[config.mk]
export PLATFORM = ihp-sg13g2
export DESIGN_NAME = ram_arbiter_flat
export DESIGN_NICKNAME = d
export VERILOG_FILES = /design/src/rtl/ram_arbiter_if.sv /design/src/rtl/ram_arbiter.sv /design/src/flat_wrapper.sv
export SDC_FILE = /design/constraint.sdc
export NUM_CORES = 1
export LEC_CHECK = 0
export BUFFER_PORTS_ARGS = -buffer_cell sg13g2_buf_4
export CORE_MARGIN = 35
export CORE_UTILIZATION = 25
export DETAILED_ROUTE_END_ITERATION = 12
export GPL_ROUTABILITY_DRIVEN = 0
export HOLD_SLACK_MARGIN = 0.03
export PLACE_DENSITY = 0.43
export SLEW_MARGIN = 15
export SYNTH_ARGS = -nofsm -noshare
export SYNTH_HDL_FRONTEND = slang
export SYNTH_SLANG_ARGS = --single-unit
[constraint.sdc]
create_clock -name clk -period 1.6 [get_ports clk]
set_input_delay 0.32 -clock clk [delete_from_list [all_inputs] [get_ports clk]]
set_output_delay 0.32 -clock clk [all_outputs]
set_load 0.05 [all_outputs]
[src/rtl/ram_arbiter_if.sv]
// Client and ram signal bundle for the two-client ram arbiter.
// slave is the arbiter side; master is the clients-plus-ram side.
interface ram_arbiter_if;
    logic        req0_valid;
    logic        req0_mode;
    logic [31:0] req0_address;
    logic [31:0] req0_data;
    logic        req0_ready;
    logic        req0_done;
    logic [31:0] req0_out;
    logic        req1_valid;
    logic        req1_mode;
    logic [31:0] req1_address;
    logic [31:0] req1_data;
    logic        req1_ready;
    logic        req1_done;
    logic [31:0] req1_out;
    logic        mem_req;
    logic        mem_mode;
    logic [31:0] mem_address;
    logic [31:0] mem_data;
    logic        mem_response;
    logic [31:0] mem_out;
    logic        err;

    modport slave (
        input  req0_valid, req0_mode, req0_address, req0_data,
        input  req1_valid, req1_mode, req1_address, req1_data,
        input  mem_response, mem_out,
        output req0_ready, req0_done, req0_out,
        output req1_ready, req1_done, req1_out,
        output mem_req, mem_mode, mem_address, mem_data, err
    );

    modport master (
        output req0_valid, req0_mode, req0_address, req0_data,
        output req1_valid, req1_mode, req1_address, req1_data,
        output mem_response, mem_out,
        input  req0_ready, req0_done, req0_out,
        input  req1_ready, req1_done, req1_out,
        input  mem_req, mem_mode, mem_address, mem_data, err
    );
endinterface

[src/rtl/ram_arbiter.sv]
// Round-robin arbiter sharing one single-ported ram between two clients,
// with a watchdog that force-completes a ram transaction that hangs.
module ram_arbiter #(
    parameter int RAM_SIZE = 4096,
    parameter int TIMEOUT  = 64,
    parameter int CNT_W    = 7
) (
    input  logic         clk,
    input  logic         rst_n,
    ram_arbiter_if.slave bus
);
    typedef enum logic [2:0] {IDLE, ISSUE, ACK, BUSY, DONE} state_t;

    localparam logic [31:0]      ADDR_MASK = 32'(RAM_SIZE - 1);
    localparam logic [CNT_W-1:0] WD_LAST   = CNT_W'(TIMEOUT - 1);

    state_t           state_q;
    logic             rr_q;
    logic             owner_q;
    logic             err_q;
    logic [CNT_W-1:0] wd_q;
    logic             rdy0_q, rdy1_q;
    logic             done0_q, done1_q;
    logic [31:0]      out0_q, out1_q;
    logic             mem_req_q;
    logic             mem_mode_q;
    logic [31:0]      mem_addr_q;
    logic [31:0]      mem_data_q;

    logic        gnt_vld_d;
    logic        gnt_d;
    logic        fin_ok_d;
    logic        fin_to_d;
    logic [31:0] fin_val_d;

    always_comb begin
        gnt_vld_d = bus.req0_valid | bus.req1_valid;
        gnt_d     = (bus.req0_valid & bus.req1_valid) ? rr_q : bus.req1_valid;
        fin_ok_d  = (state_q == BUSY) & ~bus.mem_response;
        // a genuine completion on the last watchdog cycle wins over the timeout
        fin_to_d  = (wd_q == WD_LAST) &
                    (((state_q == ACK) & ~bus.mem_response) |
                     ((state_q == BUSY) & bus.mem_response));
        fin_val_d = (fin_ok_d & ~mem_mode_q) ? bus.mem_out : 32'h0;
    end

    always_ff @(posedge clk) begin
        if (!rst_n) begin
            state_q    <= IDLE;
            rr_q       <= 1'b0;
            owner_q    <= 1'b0;
            err_q      <= 1'b0;
            wd_q       <= '0;
            rdy0_q     <= 1'b0;
            rdy1_q     <= 1'b0;
            done0_q    <= 1'b0;
            done1_q    <= 1'b0;
            out0_q     <= 32'h0;
            out1_q     <= 32'h0;
            mem_req_q  <= 1'b0;
            mem_mode_q <= 1'b0;
            mem_addr_q <= 32'h0;
            mem_data_q <= 32'h0;
        end else begin
            rdy0_q    <= 1'b0;
            rdy1_q    <= 1'b0;
            done0_q   <= 1'b0;
            done1_q   <= 1'b0;
            mem_req_q <= 1'b0;
            unique case (state_q)
                IDLE: begin
                    if (gnt_vld_d) begin
                        owner_q    <= gnt_d;
                        rdy0_q     <= ~gnt_d;
                        rdy1_q     <= gnt_d;
                        mem_req_q  <= 1'b1;
                        mem_mode_q <= gnt_d ? bus.req1_mode : bus.req0_mode;
                        mem_addr_q <= (gnt_d ? bus.req1_address
                                             : bus.req0_address) & ADDR_MASK;
                        mem_data_q <= gnt_d ? bus.req1_data : bus.req0_data;
                        state_q    <= ISSUE;
                    end
                end
                ISSUE: begin
                    wd_q    <= '0;
                    state_q <= ACK;
                end
                ACK, BUSY: begin
                    wd_q <= wd_q + 1'b1;
                    if (fin_ok_d || fin_to_d) begin
                        state_q <= DONE;
                        err_q   <= err_q | fin_to_d;
                        if (owner_q) begin
                            out1_q  <= fin_val_d;
                            done1_q <= 1'b1;
                        end else begin
                            out0_q  <= fin_val_d;
                            done0_q <= 1'b1;
                        end
                    end else if (state_q == ACK && bus.mem_response) begin
                        state_q <= BUSY;
                    end
                end
                DONE: begin
                    rr_q    <= ~owner_q;
                    state_q <= IDLE;
                end
                default: state_q <= IDLE;
            endcase
        end
    end

    assign bus.req0_ready  = rdy0_q;
    assign bus.req1_ready  = rdy1_q;
    assign bus.req0_done   = done0_q;
    assign bus.req1_done   = done1_q;
    assign bus.req0_out    = out0_q;
    assign bus.req1_out    = out1_q;
    assign bus.mem_req     = mem_req_q;
    assign bus.mem_mode    = mem_mode_q;
    assign bus.mem_address = mem_addr_q;
    assign bus.mem_data    = mem_data_q;
    assign bus.err         = err_q;
endmodule

[src/flat_wrapper.sv]
// flat-port wrapper written by rule: the top's interface ports become plain ports
module ram_arbiter_flat 
#(
    parameter int RAM_SIZE = 4096,
    parameter int TIMEOUT  = 64,
    parameter int CNT_W    = 7
)
  (clk, rst_n, bus_req0_valid, bus_req0_mode, bus_req0_address, bus_req0_data, bus_req1_valid, bus_req1_mode, bus_req1_address, bus_req1_data, bus_mem_response, bus_mem_out, bus_req0_ready, bus_req0_done, bus_req0_out, bus_req1_ready, bus_req1_done, bus_req1_out, bus_mem_req, bus_mem_mode, bus_mem_address, bus_mem_data, bus_err);
  ram_arbiter_if bus_i ();
  input  logic clk;
  input  logic rst_n;
  input wire logic [$bits(bus_i.req0_valid)-1:0] bus_req0_valid;
  input wire logic [$bits(bus_i.req0_mode)-1:0] bus_req0_mode;
  input wire logic [$bits(bus_i.req0_address)-1:0] bus_req0_address;
  input wire logic [$bits(bus_i.req0_data)-1:0] bus_req0_data;
  input wire logic [$bits(bus_i.req1_valid)-1:0] bus_req1_valid;
  input wire logic [$bits(bus_i.req1_mode)-1:0] bus_req1_mode;
  input wire logic [$bits(bus_i.req1_address)-1:0] bus_req1_address;
  input wire logic [$bits(bus_i.req1_data)-1:0] bus_req1_data;
  input wire logic [$bits(bus_i.mem_response)-1:0] bus_mem_response;
  input wire logic [$bits(bus_i.mem_out)-1:0] bus_mem_out;
  output wire logic [$bits(bus_i.req0_ready)-1:0] bus_req0_ready;
  output wire logic [$bits(bus_i.req0_done)-1:0] bus_req0_done;
  output wire logic [$bits(bus_i.req0_out)-1:0] bus_req0_out;
  output wire logic [$bits(bus_i.req1_ready)-1:0] bus_req1_ready;
  output wire logic [$bits(bus_i.req1_done)-1:0] bus_req1_done;
  output wire logic [$bits(bus_i.req1_out)-1:0] bus_req1_out;
  output wire logic [$bits(bus_i.mem_req)-1:0] bus_mem_req;
  output wire logic [$bits(bus_i.mem_mode)-1:0] bus_mem_mode;
  output wire logic [$bits(bus_i.mem_address)-1:0] bus_mem_address;
  output wire logic [$bits(bus_i.mem_data)-1:0] bus_mem_data;
  output wire logic [$bits(bus_i.err)-1:0] bus_err;
  assign bus_i.req0_valid = bus_req0_valid;
  assign bus_i.req0_mode = bus_req0_mode;
  assign bus_i.req0_address = bus_req0_address;
  assign bus_i.req0_data = bus_req0_data;
  assign bus_i.req1_valid = bus_req1_valid;
  assign bus_i.req1_mode = bus_req1_mode;
  assign bus_i.req1_address = bus_req1_address;
  assign bus_i.req1_data = bus_req1_data;
  assign bus_i.mem_response = bus_mem_response;
  assign bus_i.mem_out = bus_mem_out;
  assign bus_req0_ready = bus_i.req0_ready;
  assign bus_req0_done = bus_i.req0_done;
  assign bus_req0_out = bus_i.req0_out;
  assign bus_req1_ready = bus_i.req1_ready;
  assign bus_req1_done = bus_i.req1_done;
  assign bus_req1_out = bus_i.req1_out;
  assign bus_mem_req = bus_i.mem_req;
  assign bus_mem_mode = bus_i.mem_mode;
  assign bus_mem_address = bus_i.mem_address;
  assign bus_mem_data = bus_i.mem_data;
  assign bus_err = bus_i.err;
  ram_arbiter #(.RAM_SIZE(RAM_SIZE), .TIMEOUT(TIMEOUT), .CNT_W(CNT_W)) u_core (.clk(clk), .rst_n(rst_n), .bus(bus_i));
endmodule
==> impl_metrics.ini, run 1 <==
[outcome]
violations = max-fanout violations
status = finished with violations

[drt]
ant_nets = 0
drc_errors = 0
vias = 6293
routed_wl_um = 40100
drt_iter0_drc = 230
wl_per_cell_um = 35.0
dr.pass1.iters = 4
routed_via_density = 5.50

[grt]
grt_overflow_total = 0
antenna_found_initial = 0
grt_pass1_wl_um = 56500
grt_pass1_vias = 7118
track_usage = 0.0642
grt_max_degree = 17

[sta]
post-route-period-util = 0.811
skew_ns = 0.00843
worst_pin_slew_ns = 0.418
rsz0062_at_grt = no
slew_headroom = 0.833
fin_tns_setup_ns = 0
drv_fanout = 1
hold_viol = 0
setup_violations = 0
fin_crit_ns = 1.30
slew_violations = 0
max_freq_mhz = 771

[clocking]
cts_tree = built
htreeDepth = 5
cts.clk_slew.worst_paths_ns = 0.03
cts_setup_buffers = 0
cts_buffers = 49
clock-sinks = 127
insertion_delay_ns = 0.37
clockBufferDepth = 3
root_buffer = buf_8
hold_buffers = 0
cts_resized = 0

[worst_setup_path]
cp_data_arrival_time_ns = 1.53
critPathRequiredTime_ns = 1.84
worstSetupEndpointType = flop
path_max_fanout = 8
start_kind = flop
worstSetupPathType = reg -> reg

[job]
maxCapViolations = 0

[floorplan]
fp.dieW_um = 285
initial_core_util = 0.254
pin_count = 302
die-area_um2 = 81300
rows = 56
core_area_um2 = 45500
die_h_um = 285
taps = 0

[power_and_ir_drop]
leakagePower_uw = 1.86
power_density_nw_per_um2 = 622
vdd_drop_max_mv = 10.4

[yosys]
syn_inst = 693
netlist_area_um2 = 11600
synth_ff_type = dfrbpq_1
ys_seq_area_frac = 0.538
yosysWarnings = 1
synth_cell_types = 35
syn-mean-instance-area_um2 = 16.7
ys_ff_latch = 127

[worst_hold_path]
hold_class = in -> reg

[final_layout]
layout.nets = 1312
synthToLayoutAreaGrowth_pct = 52.5
drive_above_1_share = 0.278
final_area_um2 = 17600
instances_no_fill = 1144
antenna-diode-count = 0

[placed_design]
dp.cells = 1094
placed_area_um2 = 16100
port_buffers = 241
dp_hpwl_um = 33000
## cells in the mapped netlist, types with 3 or more instances
cell      instances  share of area
buf_8             8          0.016
nor4_1           11          0.010
buf_4             3         0.0038
dfrbpq_1        127           0.54
nand2_1          52          0.033
buf_1            62          0.039
and3_1            3         0.0033
nand2b_1         14          0.011
and2_1            3         0.0024
a21oi_1         166           0.13
o21ai_1          52          0.041
buf_2            18          0.014
nor2_1           12         0.0075
nor3_1            3         0.0024
a22oi_1          58          0.054
a21oi_2           4         0.0050
inv_1             6         0.0028
a21o_1            3         0.0033
nand3_1          64          0.050
or2_1             4         0.0031
## layout by cell type (no fill, tap or decap)
master	Yosys	final
a21oi_1	166	166
and4_1	1	1
and3_1	3	3
buf_16	2	16
buf_4	3	244
or2_1	4	4
nand2b_2	1	1
nand4_1	1	1
buf_1	62	88
nor3_1	3	3
a22oi_1	58	58
nand2b_1	14	14
a21o_1	3	3
and2_1	3	3
mux2_1	2	2
nor3_2	1	1
or3_1	1	1
nor2_1	12	12
buf_8	8	41
nand3b_1	2	2
nor4_2	2	2
o21ai_1	52	52
dfrbpq_1	127	127
a221oi_1	1	1
tielo	1	20
inv_1	6	7
a21oi_2	4	4
nor4_1	11	11
nand2_1	52	52
nor2b_1	2	2
buf_2	18	9
or4_1	1	1
xor2_1	1	1
tiehi	1	127
nand3_1	64	64
## kinds of logic (layout without fill, tap and decap cells)
logic type / Yosys count / in the layout / synth area share
buffers and inverters: 99 / 405 / 0.0838
and+or+nand+nor: 178 / 178 / 0.138
DFF: 127 / 127 / 0.538
AOI/OAI and AO/OA: 284 / 284 / 0.235
xor gates and xnor gates: 1 / 1 / 0.00126
other: 2 / 147 / 0.00126
muxes: 2 / 2 / 0.00314
## worst paths after layout
| check | cells after the start | start | endpoint | slack, ns |
|---|---|---|---|---|
| worst min register to register | 2 | u_core.rr_q$_SDFFE_PN0P_ | u_core.rr_q$_SDFFE_PN0P_ | 0.30 |
| worst max register to register | 6 | u_core.state_q[0]$_SDFFE_PN0P_ | u_core.bus.req1_out[3]$_SDFFE_PN0P_ | 0.30 |
| worst min-delay path | 3 | bus_req1_address[7] | u_core.bus.mem_address[7]$_SDFFE_PN0P_ | 0.11 |
| worst max-delay path | 6 | u_core.state_q[0]$_SDFFE_PN0P_ | u_core.bus.req1_out[3]$_SDFFE_PN0P_ | 0.30 |
## sequential cells by signal, summed over array words and instances, names as in the netlist, 3 cells and up
name,cells
u_core.wd_q,7
u_core.bus.mem_address,12
u_core.bus.req0_out,32
u_core.bus.req1_out,32
u_core.bus.mem_data,32
u_core.state_q,3
## cell type report
cell class / count / area [um^2]
clock buffer: 49 / 1500
multi-input combinational: 465 / 4360
fill: 2932 / 27900
timing repair buffer: 349 / 4450
clock inverter: 1 / 5.44
inverter: 6 / 32.7
sequential: 127 / 6220
tie: 147 / 1070
## metrics by stage
| step | total power (uW) | utilization | setup slack (ns) | hold WS (ns) |
|---|---|---|---|---|
| after floorplan | 5970 | - | 0.393 | 0.267 |
| after global placement | 6800 | 0.354 | 0.115 | 0.294 |
| after detailed placement | 6800 | 0.354 | 0.108 | 0.290 |
| after CTS | 11100 | 0.388 | 0.230 | 0.0879 |
| after global routing | 11400 | 0.388 | 0.167 | 0.0681 |
| final | 11000 | 0.388 | 0.303 | 0.111 |
## power breakdown
group          total [uW]  internal [uW]  switching [uW]
Combinational        1880            684            1200
Clock                4220           2960            1260
Sequential           4860           4720             144
Total               11000           8370            2600
## critical path: stages, from the launching register on
cell and delay, ns:
dfrbpq_1 0.23, nand2b_2 0.11, buf_1 0.17, buf_1 0.22, buf_1 0.22, nand3_1 0.12
a21oi_1 0.09
## metal layers
layer   global-route usage  wire [um]  vias up  share of wire
Metal4                   0        177        0         0.0044
Metal2               0.128      17700     2908           0.44
Metal3               0.128      22200       43           0.55
Metal5                   0          0        -              0
Metal1                   -          -     3342              -
(Power assumes the default switching activity.)
==> run 2, diff against run 1 <==
Settings changed: ABC_AREA set to 1.
Clock period 1.6 ns to 1.3 ns, I/O delays scaled along.
==> run 2 against run 1 <==
The run still ends with max-fanout violations unresolved. Setup slack worse by 0.23 ns. Wire length down 5.5%. Critical path depth up 7. Combinational power up 49%. Critical endpoint is now u_core.bus.req1_out[8]$_SDFFE_PN0P_.
==> impl_metrics.ini, run 2 <==
[outcome]
status = finished with violations
violations = max-fanout violations

[yosys]
syn-mean-instance-area_um2 = 15.0
yosys.cell_count.top_type = nand2_1
netlist_area_um2 = 11500
syn_inst = 768
ys_seq_area_frac = 0.541
synth_area_leader_cell = dfrbpq_1
yosysWarnings = 1
synth_top_area_frac = 0.541
synthTopCellsByCount = nand2_1, dfrbpq_1, a21oi_1
synth_ff_type = dfrbpq_1
synth_area_leaders = dfrbpq_1, nand2_1, a21oi_1
synth_cell_types = 22
ys_ff_latch = 127

[sta]
max_freq_mhz = 817
drv_fanout = 1
fin_tns_setup_ns = 0
hold_viol = 0
setup_violations = 0
rsz0062_at_grt = yes
slew_violations = 0
fin_crit_ns = 1.22
skew_ns = 0.00550
worst_pin_slew_ns = 0.224
hold_slack_ns = 0.0624
post-route-period-util = 0.941
slew_headroom = 0.911

[final_layout]
synthToLayoutAreaGrowth_pct = 60.4
fillers = 2918
layout.nets = 1414
final_common_cell = buf_4
antenna-diode-count = 0
drive_above_1_share = 0.331
final_cell_mix = buf_4, nand2_1, tiehi, dfrbpq_1, a21oi_1
utilization = 0.407

[worst_hold_path]
min_to = u_core.bus.mem_data[3]$_SDFFE_PN0P_
holdPathStages = 3
hold_class = in -> reg
min_from = bus_req0_data[3]

[clocking]
clock-sinks = 127
cts_tree = built
clockBufferDepth = 3
cts_buffers = 49
htreeDepth = 5
insertion_delay_ns = 0.37
cts.clk_slew.worst_paths_ns = 0.03
root_buffer = buf_8

[floorplan]
die-area_um2 = 81000
core_area_um2 = 45300
initial_core_util = 0.254
die_h_um = 285
pin_count = 302
rows = 56
taps = 0
fp.dieW_um = 285

[worst_setup_path]
start_kind = flop
cp_common_cell = nand2_2
r2r_end = u_core.bus.req1_out[8]$_SDFFE_PN0P_
max_stage_delay_ns = 0.18
cp_data_arrival_time_ns = 1.46
path_max_fanout = 8
critPathRequiredTime_ns = 1.54
slowest_stage = dfrbpq_2
reg2reg_depth = 13
worstPathCellList = nand2_2, nor2_2, nand3_1, nor2b_2, nand2_2, nand2_2, buf_2, nand2_2, buf_8, inv_16, buf_1, nor2_1, nor2_1
r2r-start = u_core.wd_q[2]$_SDFFE_PN0P_
rrSetupSlack_ns = 0.08
worstSetupPathType = reg -> reg
worstSetupEndpointType = flop

[drt]
ant_nets = 0
dr.pass1.iters = 4
wl_per_cell_um = 30.4
drc_errors = 0
drt_iter0_drc = 143
routed_wl_um = 37900
vias = 6014
routed_via_density = 4.83

[power_and_ir_drop]
power_density_nw_per_um2 = 760
vdd_drop_max_mv = 19.2
leakagePower_uw = 1.81

[placed_design]
dp_hpwl_um = 31600
port_buffers = 241

[grt]
grt_pass1_wl_um = 53900
track_usage = 0.0615
antenna_found_initial = 0
grt_pass1_vias = 6907
grt_overflow_total = 0
grt_max_degree = 17

[job]
maxCapViolations = 0
run 2: cell count changes after synthesis, moves of 11 or more:
cell	change
nor2_2	+32
nand2_1	+114
inv_1	+29
a21oi_1	-69
nand2b_1	-14
a22oi_1	-58
nor2b_1	+12
nor4_1	-11
nor2_1	+73
run 2: worst max path at each step:
stage	from	to	slack (ns)	cells past startpoint
after global placement	bus_req0_valid	u_core.bus.mem_data[29]$_SDFFE_PN0P_	-0.007	8
after global routing	u_core.wd_q[3]$_SDFFE_PN0P_	u_core.bus.req0_out[9]$_SDFFE_PN0P_	-0.04	12
after CTS	u_core.wd_q[0]$_SDFFE_PN0P_	u_core.bus.req0_out[0]$_SDFFE_PN0P_	0.03	12
after detailed placement	bus_req0_valid	u_core.bus.mem_data[2]$_SDFFE_PN0P_	0.005	8
after floorplan	u_core.wd_q[0]$_SDFFE_PN0P_	u_core.bus.req0_out[24]$_SDFFE_PN0P_	0.16	11
final	u_core.wd_q[2]$_SDFFE_PN0P_	u_core.bus.req1_out[8]$_SDFFE_PN0P_	0.08	13
run 2: power breakdown:
group          switching (uW)  internal [uW]
Combinational            1730           1070
Sequential                167           5900
Clock                    1520           3640
run 2: kinds of logic after synthesis:
| kind of cell | synth area share |
|---|---|
| AO/OA/AOI/OAI | 0.120 |
| buffers and inverters | 0.0746 |
| flip-flops | 0.541 |
| other | 0.00126 |
| AND/OR/NAND/NOR | 0.264 |
run 2: layout make-up:
cell class / instances / area, um^2 / area share
sequential: 127 / 6230 / 0.338
timing repair buffer: 356 / 4890 / 0.265
multi-input combinational: 528 / 4500 / 0.244
clock buffer: 49 / 1500 / 0.0815
tie: 147 / 1070 / 0.0578
inverter: 38 / 250 / 0.0136
clock inverter: 1 / 5.44 / 0.000295
run 2: layer usage:
| metal | up-vias | track usage | routed length, um |
|---|---|---|---|
| Metal1 | 3377 | - | - |
| Metal2 | 2624 | 0.131 | 18200 |
| Metal3 | 11 | 0.116 | 19600 |
| Metal4 | 2 | 0 | 30 |
| Metal5 | - | 0 | 7 |
run 2: worst max-delay path: cells and delay by family, from the launching register on:
kind          cells  cell delay [ns]
buf+inv           4             0.28
flops             1             0.18
simple gates      9             0.62
run 2: per-stage QoR:
stage	std cells	area, um^2	setup slack (ns)	power [uW]
after global routing	1246	18500	-0.0393	14600
after floorplan	913	12600	0.163	7580
after global placement	1188	16700	-0.00746	8910
final	1246	18500	0.0767	14000
after detailed placement	1188	16700	0.00504	8910
after CTS	1238	18200	0.0314	14200
run 2: repair_timing:
action,4_1_cts,5_1_grt
gates resized for setup,0,42
setup buffers,0,8
hold buffers,0,0
setup endpoints to repair,0,59
==> run 3, diff against run 2 <==
Settings changed: CORE_ASPECT_RATIO set to 1.1, REMOVE_ABC_BUFFERS set to 1.
==> run 3 against run 2 <==
Non-clock buffer count grew 28. Register-to-register slack about the same. Final cell count is 2.2% higher. Power increased by 0.18%. The flow still finishes with violations (max-fanout violations). Cell area up 3.1%. Via count is 2.8% higher. Setup slack got worse by 0.0072 ns. Clock power is essentially flat. Sequential cell count unchanged. Die area about the same. Worst hold slack gained 0.0017 ns. Sequential share of layout area is 1.0 points lower.
==> impl_metrics.ini, run 3 (synthesis results as in run 2) <==
[outcome]
status = finished with violations
violations = max-fanout violations

[drt]
routed_via_density = 4.85
drt_iter0_drc = 172
wl_per_cell_um = 30.3
vias = 6185
drc_errors = 0
routed_wl_um = 38600
ant_nets = 0
dr.pass1.iters = 4

[final_layout]
final_cell_mix = buf_4, nand2_1, tiehi, dfrbpq_1, a21oi_1
synthToLayoutAreaGrowth_pct = 65.3
antenna-diode-count = 0
drive_above_1_share = 0.319
layout.nets = 1442
fillers = 2866
final_common_cell = buf_4

[clocking]
cts_buffers = 49
clock-sinks = 127
cts.clk_slew.worst_paths_ns = 0.02
clockBufferDepth = 3
cts_tree = built
insertion_delay_ns = 0.37
htreeDepth = 5
root_buffer = buf_8

[sta]
max_freq_mhz = 813
worst_pin_slew_ns = 0.234
drv_fanout = 1
hold_viol = 0
fin_tns_setup_ns = 0
setup_violations = 0
post-route-period-util = 0.947
skew_ns = 0.00850
slew_headroom = 0.907
hold_slack_ns = 0.0641
rsz0062_at_grt = yes
slew_violations = 0
fin_crit_ns = 1.23

[placed_design]
port_buffers = 241
dp_hpwl_um = 31800

[worst_setup_path]
max_stage_delay_ns = 0.19
cp_data_arrival_time_ns = 1.48
path_max_fanout = 8
worstPathCellList = nand2_2, nor2_2, nand3_1, nor2b_2, nand2_2, nand2_2, nand2_2, buf_8, nand2_1, nand2_1, nor2b_1
slowest_stage = dfrbpq_1
start_kind = flop
worstSetupPathType = reg -> reg
cp_common_cell = nand2_2
worstSetupEndpointType = flop
critPathRequiredTime_ns = 1.55

[floorplan]
initial_core_util = 0.257
rows = 58
core_area_um2 = 44800
die_h_um = 295
taps = 0
pin_count = 302
fp.dieW_um = 275
die-area_um2 = 81000

[grt]
track_usage = 0.0622
grt_pass1_wl_um = 54300
grt_pass1_vias = 6887
grt_max_degree = 17
grt_overflow_total = 0
antenna_found_initial = 0

[worst_hold_path]
hold_class = in -> reg

[power_and_ir_drop]
power_density_nw_per_um2 = 739
vdd_drop_max_mv = 20.8
leakagePower_uw = 1.75

[job]
maxCapViolations = 0
==> run 3: cell count changes in the layout (fill, tap and decap cells not counted), moves of 5 or more <==
cell           before  now
nor2_2             40   45
nor2_1             77   72
nand2_2            21   14
dlygate4sd3_1       0   33
buf_4             249  244
nand2_1           150  157
==> run 3: critical path: cells and delay by family, from the launching register on <==
family,cells,cell delay [ns]
buf+inv,1,0.13
flops,1,0.19
simple gates,10,0.80
==> run 3: worst paths after layout <==
path	from	end	slack (ns)	depth (start not counted)
worst max register to register	u_core.wd_q[3]$_SDFFE_PN0P_	u_core.bus.req0_out[0]$_SDFFE_PN0P_	0.07	11
worst min-delay path	bus_req0_data[23]	u_core.bus.mem_data[23]$_SDFFE_PN0P_	0.06	3
worst max-delay path	u_core.wd_q[3]$_SDFFE_PN0P_	u_core.bus.req0_out[0]$_SDFFE_PN0P_	0.07	11
worst min register to register	u_core.wd_q[5]$_SDFFE_PN0P_	u_core.wd_q[5]$_SDFFE_PN0P_	0.30	2
==> run 3: power by group <==
group          internal [uW]  switching (uW)  total, uW
sequential              5900             175       6070
clock                   3650            1500       5150
combinational           1090            1730       2830
==> run 3: final cells by class <==
cell class              count  area, um^2  area share
clock inverters             1        5.44    0.000286
tie cells                 147        1070      0.0561
inverters                  38         234      0.0123
clock buffers              49        1500      0.0791
flip-flops and latches    127        6230       0.327
multi-input cells         528        4490       0.236
repair buffers            384        5490       0.289
==> run 3: what timing repair did <==
| action | 4_1_cts | 5_1_grt |
|---|---|---|
| endpoints found under the hold margin | 2 | 31 |
| setup buffers | 0 | 5 |
| pin swaps | 0 | 15 |
| endpoints found under the setup margin | 4 | 64 |
| resized for setup | 1 | 42 |
| hold buffers | 2 | 31 |
==> run 3: through the flow <==
stage / total power (uW) / cells / worst slack, ns / cell area [um^2] / util
after floorplan: 7510 / 840 / -1.28 / 11900 / -
after global placement: 8870 / 1185 / -0.0145 / 16600 / 0.371
final: 14000 / 1274 / 0.0695 / 19000 / 0.424
after detailed placement: 8870 / 1186 / -0.0221 / 16600 / 0.371
after global routing: 14700 / 1274 / -0.0371 / 19000 / 0.424
after CTS: 14100 / 1238 / 0.0227 / 18200 / 0.406
==> run 3: routing by layer <==
metal / wire (um) / up-vias / track usage
Metal1: - / 3439 / -
Metal5: 0 / - / 0
Metal3: 20500 / 18 / 0.121
Metal2: 18000 / 2728 / 0.128
Metal4: 26 / 0 / 0
